--- config.mk ---
export PLATFORM = asap7
export DESIGN_NAME = onewire_master_seq
export DESIGN_NICKNAME = d
export VERILOG_FILES = /design/src/rtl/onewire_master_seq.sv
export SDC_FILE = /design/constraint.sdc
export NUM_CORES = 1
export LEC_CHECK = 0
export ABC_AREA = 1
export BUFFER_PORTS_ARGS = -buffer_cell BUFx4_ASAP7_75t_R
export CORE_MARGIN = 2.5
export CORE_UTILIZATION = 47
export CORNER = TC
export DETAILED_ROUTE_END_ITERATION = 8
export PLACE_DENSITY = 0.84
export SLEW_MARGIN = 20
export SYNTH_ARGS = -nofsm -noshare
export SYNTH_HDL_FRONTEND = slang
export SYNTH_SLANG_ARGS = --single-unit
--- constraint.sdc ---
# times in ps, capacitances in fF
create_clock -name clk -period 300 [get_ports clk]
set_input_delay 45 -clock clk [delete_from_list [all_inputs] [get_ports clk]]
set_output_delay 45 -clock clk [all_outputs]
set_load 2 [all_outputs]
--- src/rtl/onewire_master_seq.sv ---
// -----------------------------------------------------------------------------
// onewire_master_seq
//
// Command/response sequencer that sits between a host and a onewire_tx /
// onewire_rx pair. It accepts one 56-bit command, launches it on the
// transmitter, waits for the slave's reply, and retransmits on a bad or
// missing reply up to MAX_RETRY times before reporting failure.
//
// Parameters
//   TIMEOUT_CYC  response-wait limit in clk cycles (>= 2)
//   MAX_RETRY    retransmissions allowed after the first attempt (0..7)
//
// Ports
//   clk           system clock, rising edge
//   reset         synchronous active-low reset
//   i_cmd         command word to send
//   i_cmd_valid   command request, taken when i_cmd_valid & o_cmd_ready
//   o_cmd_ready   high in IDLE while the transmitter is not busy
//   o_tx_data     command word presented to onewire_tx
//   o_tx_start    one-cycle start pulse to onewire_tx
//   i_tx_busy     onewire_tx busy
//   i_tx_done     onewire_tx frame-complete pulse
//   i_rx_data     word decoded by onewire_rx
//   i_rx_valid    i_rx_data valid strobe
//   i_rx_error    bad received frame strobe
//   o_resp        last good response, held until the next good one
//   o_resp_valid  one-cycle pulse when o_resp is updated
//   o_fail        one-cycle pulse when all attempts are exhausted
//   o_retry_cnt   retries used for the current/last command
//   o_busy        high outside IDLE
// -----------------------------------------------------------------------------
module onewire_master_seq #(
  parameter int TIMEOUT_CYC = 1000,
  parameter int MAX_RETRY   = 3
) (
  input  logic        clk,
  input  logic        reset,
  input  logic [55:0] i_cmd,
  input  logic        i_cmd_valid,
  output logic        o_cmd_ready,
  output logic [55:0] o_tx_data,
  output logic        o_tx_start,
  input  logic        i_tx_busy,
  input  logic        i_tx_done,
  input  logic [55:0] i_rx_data,
  input  logic        i_rx_valid,
  input  logic        i_rx_error,
  output logic [55:0] o_resp,
  output logic        o_resp_valid,
  output logic        o_fail,
  output logic [2:0]  o_retry_cnt,
  output logic        o_busy
);

  localparam int              TW       = $clog2(TIMEOUT_CYC) + 1;
  localparam logic [TW-1:0]   TIMER_END = TW'(TIMEOUT_CYC - 1);
  localparam logic [2:0]      RETRY_MAX = 3'(MAX_RETRY);

  typedef enum logic [1:0] {IDLE, SEND, WAIT_TX, WAIT_RESP} state_t;

  state_t          state;
  logic [TW-1:0]   timer;
  logic [55:0]     cmd_q;
  logic            good_resp;
  logic            attempt_fail;

  // The command register drives the transmitter directly, so the word is
  // stable from SEND until the sequencer returns to IDLE.
  assign o_tx_data   = cmd_q;
  assign o_busy      = (state != IDLE);
  assign o_cmd_ready = (state == IDLE) && !i_tx_busy;

  // A good response outranks a simultaneous timeout; a strobe carrying
  // i_rx_error is always treated as an error, even with i_rx_valid set.
  assign good_resp = (state == WAIT_RESP) && i_rx_valid && !i_rx_error;

  always_comb begin
    attempt_fail = 1'b0;
    case (state)
      WAIT_TX:   attempt_fail = !i_tx_done && (timer == TIMER_END);
      WAIT_RESP: attempt_fail = !good_resp && (i_rx_error || timer == TIMER_END);
      default:   attempt_fail = 1'b0;
    endcase
  end

  // NOTE: all state here is updated with non-blocking assignments so every
  // register samples the pre-edge values; later lines may override earlier
  // ones within the same edge (the attempt_fail branch relies on that).
  always_ff @(posedge clk) begin
    if (!reset) begin
      state        <= IDLE;
      timer        <= '0;
      cmd_q        <= '0;
      o_tx_start   <= 1'b0;
      o_resp       <= '0;
      o_resp_valid <= 1'b0;
      o_fail       <= 1'b0;
      o_retry_cnt  <= '0;
    end else begin
      o_tx_start   <= 1'b0;
      o_resp_valid <= 1'b0;
      o_fail       <= 1'b0;

      case (state)
        IDLE: begin
          if (i_cmd_valid && !i_tx_busy) begin
            cmd_q       <= i_cmd;
            o_retry_cnt <= '0;
            o_tx_start  <= 1'b1;  // registered so the pulse lands in SEND
            state       <= SEND;
          end
        end
        SEND: begin
          timer <= '0;
          state <= WAIT_TX;
        end
        WAIT_TX: begin
          if (i_tx_done) begin
            timer <= '0;
            state <= WAIT_RESP;
          end else if (timer != TIMER_END) begin
            timer <= timer + 1'b1;
          end
        end
        WAIT_RESP: begin
          if (good_resp) begin
            o_resp       <= i_rx_data;
            o_resp_valid <= 1'b1;
            state        <= IDLE;
          end else if (timer != TIMER_END) begin
            timer <= timer + 1'b1;
          end
        end
        default: state <= IDLE;
      endcase

      if (attempt_fail) begin
        if (o_retry_cnt < RETRY_MAX) begin
          o_retry_cnt <= o_retry_cnt + 3'd1;
          o_tx_start  <= 1'b1;
          timer       <= '0;
          state       <= SEND;
        end else begin
          o_fail <= 1'b1;
          state  <= IDLE;
        end
      end
    end
  end

endmodule
== Yosys cells after proc, flatten, opt, wreduce, memory -nomap -nowiden ==
Cells that the tools add are included.
Storage, ports and cells
  bits in registers: 131
  output and inout bits: 120
Operators by class
  equality and inequality tests: 8
  magnitude comparators: 1
  mux-type cells: 23
  $add $sub $neg: 2
  reductions and logical operators: 18
Operators by type and width (count)
  11-bit two-way mux: 5
  11-bit one-hot mux with 3 select lines: 1
  3-bit two-way mux: 4
  11-bit by 1-bit adder with 11-bit output, second input constant: 1
  11-bit by 10-bit == test with 1-bit output, second input constant: 1
  11-bit by 10-bit inequality test with 1-bit output, second input constant: 1
  2-bit two-way mux: 4
  2-bit one-hot mux with 4 select lines: 1
  2-bit AND reduction: 4
  1-bit two-way mux: 7
  1-bit logical AND: 6
  3-bit inequality test, second input constant: 2
  2-bit == test, second input constant: 2
  1-bit zero test: 4
  3-bit by 1-bit adder with 3-bit output, second input constant: 1
  3-bit by 2-bit < comparator with 1-bit output, second input constant: 1
  3-bit by 2-bit inequality test with 1-bit output, second input constant: 1
  3-bit AND reduction: 1
  2-bit by 1-bit == test with 1-bit output, second input constant: 1
  2-bit zero test: 1
  1-bit one-hot mux with 2 select lines: 1
  2-bit nonzero test: 1
  1-bit logical OR: 1

== Depth between registers and ports, before layout ==
Gate-level depths: netlist (run 1).
  word-level depth: 8
  gate-level depth with buffers: 9
  mapped depth without buffers: 8

== Worst setup path after synthesis (run 1) ==
Ideal clock, no wire load.
  kind: flip-flop to flip-flop
  from: register state[1]
  to: register timer[10]
  required time: 279.3 ps
  arrival time: 246.1 ps
  slack: 33.2 ps
  period minus slack after synthesis: 266.8 ps
  stages on the path, launching flop included: 9
  path through: DFFHQNx1 -> NOR2x2 -> INVx3 -> NOR2x2 -> NOR2x2 -> NAND3x2 -> NAND2x2 -> BUFx12f -> AOI21x1
On the way
  word-level cells in the longest chain between the ends: 7
Ends and longest elaborated chain
  from (decl): RTL line 61  | state_t state;
  from (signal assigned): RTL line 91  | state <= IDLE;
  from (signal assigned): RTL line 110  | state <= SEND;
  from (signal assigned): RTL line 115  | state <= WAIT_TX;
  2-bit == test: RTL line 75, 79, 104
  1-bit logical AND (2 in a row): RTL line 75  | assign good_resp = (state == WAIT_RESP) && i_rx_valid && !i_rx_error;
  11-bit two-way mux or 1-bit zero test (tied branches): RTL line 126, 81
  11-bit one-hot mux with 3 select lines or 1-bit logical AND (tied branches): RTL line 104, 81
  11-bit two-way mux or 1-bit one-hot mux with 2 select lines (tied branches): RTL line 138, 79
  11-bit two-way mux *: RTL line 137  | if (attempt_fail) begin
  to (signal assigned): RTL line 122  | timer <= timer + 1'b1;
  to (signal assigned): RTL line 131  | timer <= timer + 1'b1;
  to (decl): RTL line 62  | logic [TW-1:0] timer;
Every way passes the cells marked *; elsewhere a longest branch is shown, timed or not.
A chain may end at the register's enable or synchronous reset.

== Final worst setup path (run 1) ==
  from: register state[0]
  to: register cmd_q[52], in the netlist o_tx_data[52]
On the way
  word-level cells in the longest chain between the ends: 2
Ends and longest elaborated chain
  2-bit zero test: RTL line 104  | case (state)
  2-bit AND reduction (no source line)
  to (signal assigned): RTL line 107  | cmd_q <= i_cmd;
  to (decl): RTL line 63  | logic [55:0] cmd_q;
Every way passes these cells.

==> results of run 1 <==
-- area by class of cell --
cell class | count | area [µm²] | area share, %
Sequential cell | 131 | 38.2 | 31.1
Inverter | 141 | 6.25 | 5.09
Clock buffer | 27 | 5.16 | 4.20
Tap cell | 96 | 2.80 | 2.28
Clock inverter | 4 | 0.350 | 0.285
Timing Repair Buffer | 368 | 34.6 | 28.1
Multi-Input combinational cell | 343 | 35.5 | 28.9
-- power groups by stage --
stage | logic (µW) | clock network (µW) | registers, µW
after floorplan | 328 | 0 | 660
after global placement | 489 | 0 | 664
after detailed placement | 490 | 0 | 665
after CTS | 528 | 570 | 648
after global routing | 550 | 587 | 650
final | 526 | 563 | 649
-- cell usage after synthesis --
master / n
OAI21x1: 9
BUFx12f: 1
INVx3: 1
NOR3x2: 1
AOI21x1: 12
NOR3x1: 2
AO21x1: 18
OA22x2: 1
OA21x2: 232
AND4x1: 3
INVx2: 2
AOI22x1: 1
DFFHQNx1: 131
BUFx2: 37
XOR2x2: 1
NAND3x2: 1
BUFx3: 2
AND3x1: 2
NAND3x1: 2
OR3x1: 1
NAND2x1: 21
AND2x2: 5
NOR2x2: 8
NAND2x2: 2
INVx1: 138
BUFx6f: 1
NOR2x1: 21
-- routing by layer --
layer  up-vias  part of all wire (%)
M6           0                     0
M4         158                    13
M5           0                   6.6
M3         501                    47
M2        3544                    33
M1        2776                     -
M7           -                     0
-- registers in the layout (all words and copies together) (netlist names) --
name,flops
o_fail,1
timer,11
o_resp_valid,1
o_resp,56
o_tx_data,56
o_tx_start,1
state,2
o_retry_cnt,3
-- final timing paths --
check                                  from                          to  depth (start not counted)
setup / recovery      state[0]$_SDFFE_PN0P_  o_tx_data[52]$_SDFFE_PN0P_                          7
hold reg to reg   o_retry_cnt[1]$_SDFF_PN0_   o_retry_cnt[1]$_SDFF_PN0_                          1
setup reg to reg      state[0]$_SDFFE_PN0P_  o_tx_data[52]$_SDFFE_PN0P_                          7
hold / removal                i_rx_data[35]     o_resp[35]$_SDFFE_PN0P_                          3
-- what timing repair did --
| action | CTS | global route |
|---|---|---|
| setup buffers | 3 | 3 |
| setup endpoints to repair | 1 | 11 |
| hold buffers | 112 | 0 |
| pin swaps | 0 | 1 |
| endpoints found under the hold margin | 112 | 0 |
| resized for setup | 0 | 1 |
-- stage by stage --
stage | area [µm²] | utilization [%] | total power (µW) | cells | setup WS, ps
floorplan | 83.2 | - | 988 | 656 | 33.2
global placement | 109 | 63.3 | 1150 | 961 | 10.1
detailed placement | 109 | 63.3 | 1150 | 961 | 5.03
CTS | 122 | 71.4 | 1750 | 1107 | 3.36
global route | 123 | 71.6 | 1790 | 1110 | 3.14
finish | 123 | 71.6 | 1740 | 1110 | 5.34
-- worst max-delay path, stage by stage (launching register included) --
cell	delay, ps
DFFHQNx1	71
BUFx3	30
NAND2x2	11
BUFx3	27
NOR2x1	22
BUFx6f	38
OA21x2	39
OA21x2	22
-- cell families after synthesis --
family          Yosys count
buf+inv                 182
compound gates          273
flops                   131
xor+xnor                  1
simple gates             69
==> metrics.yaml, run 1 <==
yosys:
  yosys.area_share.simple_pct: 8.85
  synth_fp_nets: 775
  yosysTopAreaCellShare_pct: 45.9
  ys_top_cells_by_area: "DFFHQNx1 46%, OA21x2 28%, INVx1 7.3%, BUFx2 3.2%, NAND2x1 2.2%"
  synth_adder_area_share_pct: 0
  syn_avg_cell_area_um2: 0.127
  synth_compound_area_share_pct: 33.6
  ys_seq_area_share_pct: 45.9
  synth_area_um2: 83.2
  synth_largest_area_cell: "DFFHQNx1"
  synth-xor-area-share_pct: 0.193
  synth_comb_area_leader: "compound AO/OA/AOI/OAI gates"
  netlist-cell-type-count: 27
  yosys_warnings: 1
  synthCells: 656
  synth_seq_cells: 131
drt:
  first_pass_iters: 3
  wl_m3_um: 1120
  wl_um: 2410
  m2Wirelength_um: 805
  m4_length_um: 319
  first_iter_violations: 187
  route.detailed.drc: 0
  avgViaCountPerCell: 6.29
  via_count: 6979
  ant_nets: 0
  post_drt_wl_per_cell_um: 2.17
worst_setup_path:
  crit_path_start_kind: "flip-flop"
  arrival_ps: 364
  r2r_slack_ps: 5
  path_class: "flip-flop to flip-flop"
  critical_path_required_ps: 369
  critPathMaxFanout: 57
  crit_path_end_kind: "flip-flop"
final_layout:
  fillCellCount: 753
  drive_above_1_share_pct: 64.7
  diodes: 0
  layout.nets: 1121
  layout_commonest_cell: "BUFx4"
  syn_to_final_growth_pct: 47.6
  layout_common_cells: "239 x BUFx4, 232 x OA21x2, 136 x INVx1"
grt:
  use_m3_pct: 16.9
  grt_use_m2_pct: 16.4
  grt_max_degree: 58
  m4_usage_pct: 4.99
  groute.usage.overall_pct: 8.59
  grt-ovfl-total: 0
  grt_pass1_vias: 6706
  grt.busiest_layer: "M3"
  grt_pass1_wl_um: 3660
sta:
  finalHoldViolCount: 0
  finClkSkew_ps: 5.63
  maxSlewViolCount: 0
  fin_crit_ps: 295
  setup_viol: 0
  grt_setup_unrepaired: "no"
  relSlewSlack_pct: 71.0
  tightest_slew_ps: 92.9
  period_share_pct: 98.2
  fin_hold_ws_ps: 8.45
  fmax_ghz: 3.39
  fin_tns_setup_ps: 0
power:
  pwr-share-comb_pct: 30.3
  intPower_uw: 1270
  p_leak_uw: 0.138
  p_seq_share_pct: 37.3
  vdd_drop_max_mv: 4.41
  powerDensity_nw_per_um2: 14100
  swShare_pct: 26.9
  pwr-share-clk_pct: 32.4
  p_sw_uw: 468
clocking:
  clock_latency_ps: 83
  clkTransAtPathRegs_ps: 15
  clockBufferDepth: 2
  clock-sinks: 131
  htree_num_levels: 4
  cts_buffers: 17
  cts_tree: "done"
  cts_root_buffer: "BUFx4"
placed_design:
  gp_congestion: 0.552
  port_buffers: 238
  dpl.hpwl_um: 1770
die:
  dieArea_um2: 335
  die_h_um: 18.3
  rows: 48
  core-area_um2: 171
  initial_core_util_pct: 48.5
  die_w_um: 18.3
  ios: 239
run_status:
  status: "finished, final reports clean"
job:
  cap_viol_max_count: 0
min_path:
  hp-class: "primary input to flip-flop"
No activity file was read; power rests on OpenSTA's default activity.
==> run 2: changes to the inputs <==
--- a/config.mk
+++ b/config.mk
@@ -10,8 +10,10 @@
 export CORE_MARGIN = 2.5
 export CORE_UTILIZATION = 47
 export CORNER = TC
+export CTS_BUF_LIST = BUFx2_ASAP7_75t_R BUFx4_ASAP7_75t_R BUFx8_ASAP7_75t_R
 export DETAILED_ROUTE_END_ITERATION = 8
 export PLACE_DENSITY = 0.84
+export SKIP_CTS_REPAIR_TIMING = 1
 export SLEW_MARGIN = 20
 export SYNTH_ARGS = -nofsm -noshare
 export SYNTH_HDL_FRONTEND = slang
==> constraint.sdc (replaced) <==
# times in ps, capacitances in fF
create_clock -name clk -period 290 [get_ports clk]
set_input_delay 43.5 -clock clk [delete_from_list [all_inputs] [get_ports clk]]
set_output_delay 43.5 -clock clk [all_outputs]
set_load 2 [all_outputs]
==> run 2 against run 1 <==
Net effect: clock skew fell by 0.97 ps; non-clock buffer count fell by 3; sequential power increased by 3%; final cell count is essentially flat; core utilization shrank 0.87 points; clock power down 23%; wire length barely moved; cell area shrank 1.2%; critical path type is now flip-flop to primary output; die area stayed put.
==> metrics.yaml, run 2 (synthesis results as in run 1) <==
run_status:
  status: "finished, final reports clean"
placed_design:
  post_dp_cell_area_um2: 109  # +0.35%
  port_buffers: 238  # unchanged
  dpl.hpwl_um: 1790  # +1.1%
  numPlacedInstances: 964  # +0.31%
  dp_slack_ps: 10.9  # +5.84 ps
  gp_congestion: 0.547  # -0.78%
clocking:
  cts_root_buffer: "BUFx4"
  cts_tree: "done"
  clkTransAtPathRegs_ps: 17  # +2 ps
  clock_latency_ps: 77  # -6 ps
  clockBufferDepth: 2  # unchanged
  cts_buffers: 17  # unchanged
  clock-sinks: 131  # unchanged
  htree_num_levels: 4  # unchanged
sta:
  finClkSkew_ps: 4.66  # -0.968 ps
  maxSlewViolCount: 0  # unchanged
  relSlewSlack_pct: 71.4  # +0.44 points
  fin_crit_ps: 285
  grt_setup_unrepaired: "yes"
  fmax_ghz: 3.51
  finalHoldViolCount: 0  # unchanged
  setup_viol: 0  # unchanged
  timing.final.ws_setup_ps: 4.71  # -0.625 ps
  tightest_slew_ps: 91.5  # -1.39 ps
  fin_tns_setup_ps: 0  # unchanged
  period_share_pct: 98.4
power:
  p_leak_uw: 0.135  # -2.2%
  vdd_drop_max_mv: 4.03  # -8.6%
  powerDensity_nw_per_um2: 13500  # -4.2%
grt:
  groute.usage.overall_pct: 7.99  # -0.59 points
  grt_pass1_vias: 5993  # -11%
  grt_max_degree: 59  # +1.7%
  grt_pass1_wl_um: 3380  # -7.7%
  grt-ovfl-total: 0  # unchanged
final_layout:
  design_area_um2: 121  # -1.2%
  fillCellCount: 804  # +6.8%
  layout_common_cells: "239 x BUFx4, 232 x OA21x2, 136 x INVx1"
  layout.nets: 1119  # -0.18%
  diodes: 0  # unchanged
  drive_above_1_share_pct: 64.7  # about the same
  fin_cells: 1109  # -0.090%
  syn_to_final_growth_pct: 45.8
  layout_commonest_cell: "BUFx4"
  final_util_pct: 70.8  # -0.87 points
drt:
  wl_um: 2410  # about the same
  route.detailed.drc: 0  # unchanged
  first_pass_iters: 4  # +1
  via_count: 6885  # -1.3%
  ant_nets: 0  # unchanged
  first_iter_violations: 99  # -47%
  post_drt_wl_per_cell_um: 2.17  # +0.13%
  avgViaCountPerCell: 6.21  # -1.3%
die:
  dieArea_um2: 335  # unchanged
  die_w_um: 18.3  # unchanged
  initial_core_util_pct: 48.5  # unchanged
  rows: 48  # unchanged
  ios: 239  # unchanged
  die_h_um: 18.3  # unchanged
  core-area_um2: 171  # unchanged
min_path:
  hp-class: "primary input to flip-flop"
  hold_depth: 3  # unchanged
worst_setup_path:
  reg2regPathDepth: 7  # unchanged
  arrival_ps: 242  # -122 ps
  critPathMaxFanout: 8  # -86%
  crit_path_start_kind: "flip-flop"
  cpMaxStageDelayCell: "DFFHQNx2"
  cpPeakStageDelay_ps: 66  # -5 ps
  crit_chain: "BUFx3 > NAND2x2 > NOR2x1 > BUFx4"
  path_class: "flip-flop to primary output"
  crit_path_end_kind: "primary output"
  critical_path_required_ps: 247  # -123 ps
job:
  cap_viol_max_count: 0  # unchanged
## run 2: final cells by class
class,instances,area (µm²),area share [%]
inverter,141,6.25,5.15
timing repair buffer,365,34.3,28.3
clock buffer,18,3.08,2.53
tap,96,2.80,2.31
sequential,131,38.2,31.5
clock inverter,14,1.06,0.877
multi-input combinational,344,35.7,29.4
## run 2: worst paths after layout
path                             startpoint                         to  slack [ps]
setup / recovery      state[0]$_SDFFE_PN0P_                o_cmd_ready           5
hold reg to reg   o_retry_cnt[1]$_SDFF_PN0_  o_retry_cnt[1]$_SDFF_PN0_          53
hold / removal                 i_rx_data[1]     o_resp[1]$_SDFFE_PN0P_          13
setup reg to reg      state[0]$_SDFFE_PN0P_    o_resp[16]$_SDFFE_PN0P_           8
## run 2: through the flow
step / hold WS (ps) / total power (µW)
floorplan: 51.7 / 1020
global placement: 53.7 / 1200
detailed placement: 53.6 / 1200
CTS: -6.12 / 1630
global route: 7.58 / 1700
finish: 13.3 / 1640
## run 2: power breakdown
| group | internal, µW | switching (µW) |
|---|---|---|
| clock network | 221 | 213 |
| registers | 645 | 22.6 |
| logic | 293 | 249 |
## run 2: critical path, delay by kind of cell (launching register included)
| kind | cells | cell delay, ps |
|---|---|---|
| flip-flops | 1 | 66 |
| buffers and inverters | 2 | 57 |
| AND/OR/NAND/NOR | 2 | 41 |
## run 2: routing by layer
layer | GRT usage, % | up-vias | wire (µm)
M4 | 5.83 | 152 | 337
M3 | 13.4 | 485 | 1080
M1 | - | 2774 | -
M7 | 0 | - | 0
M6 | 0 | 0 | 0
M5 | 5.76 | 2 | 191
M2 | 15.0 | 3472 | 797
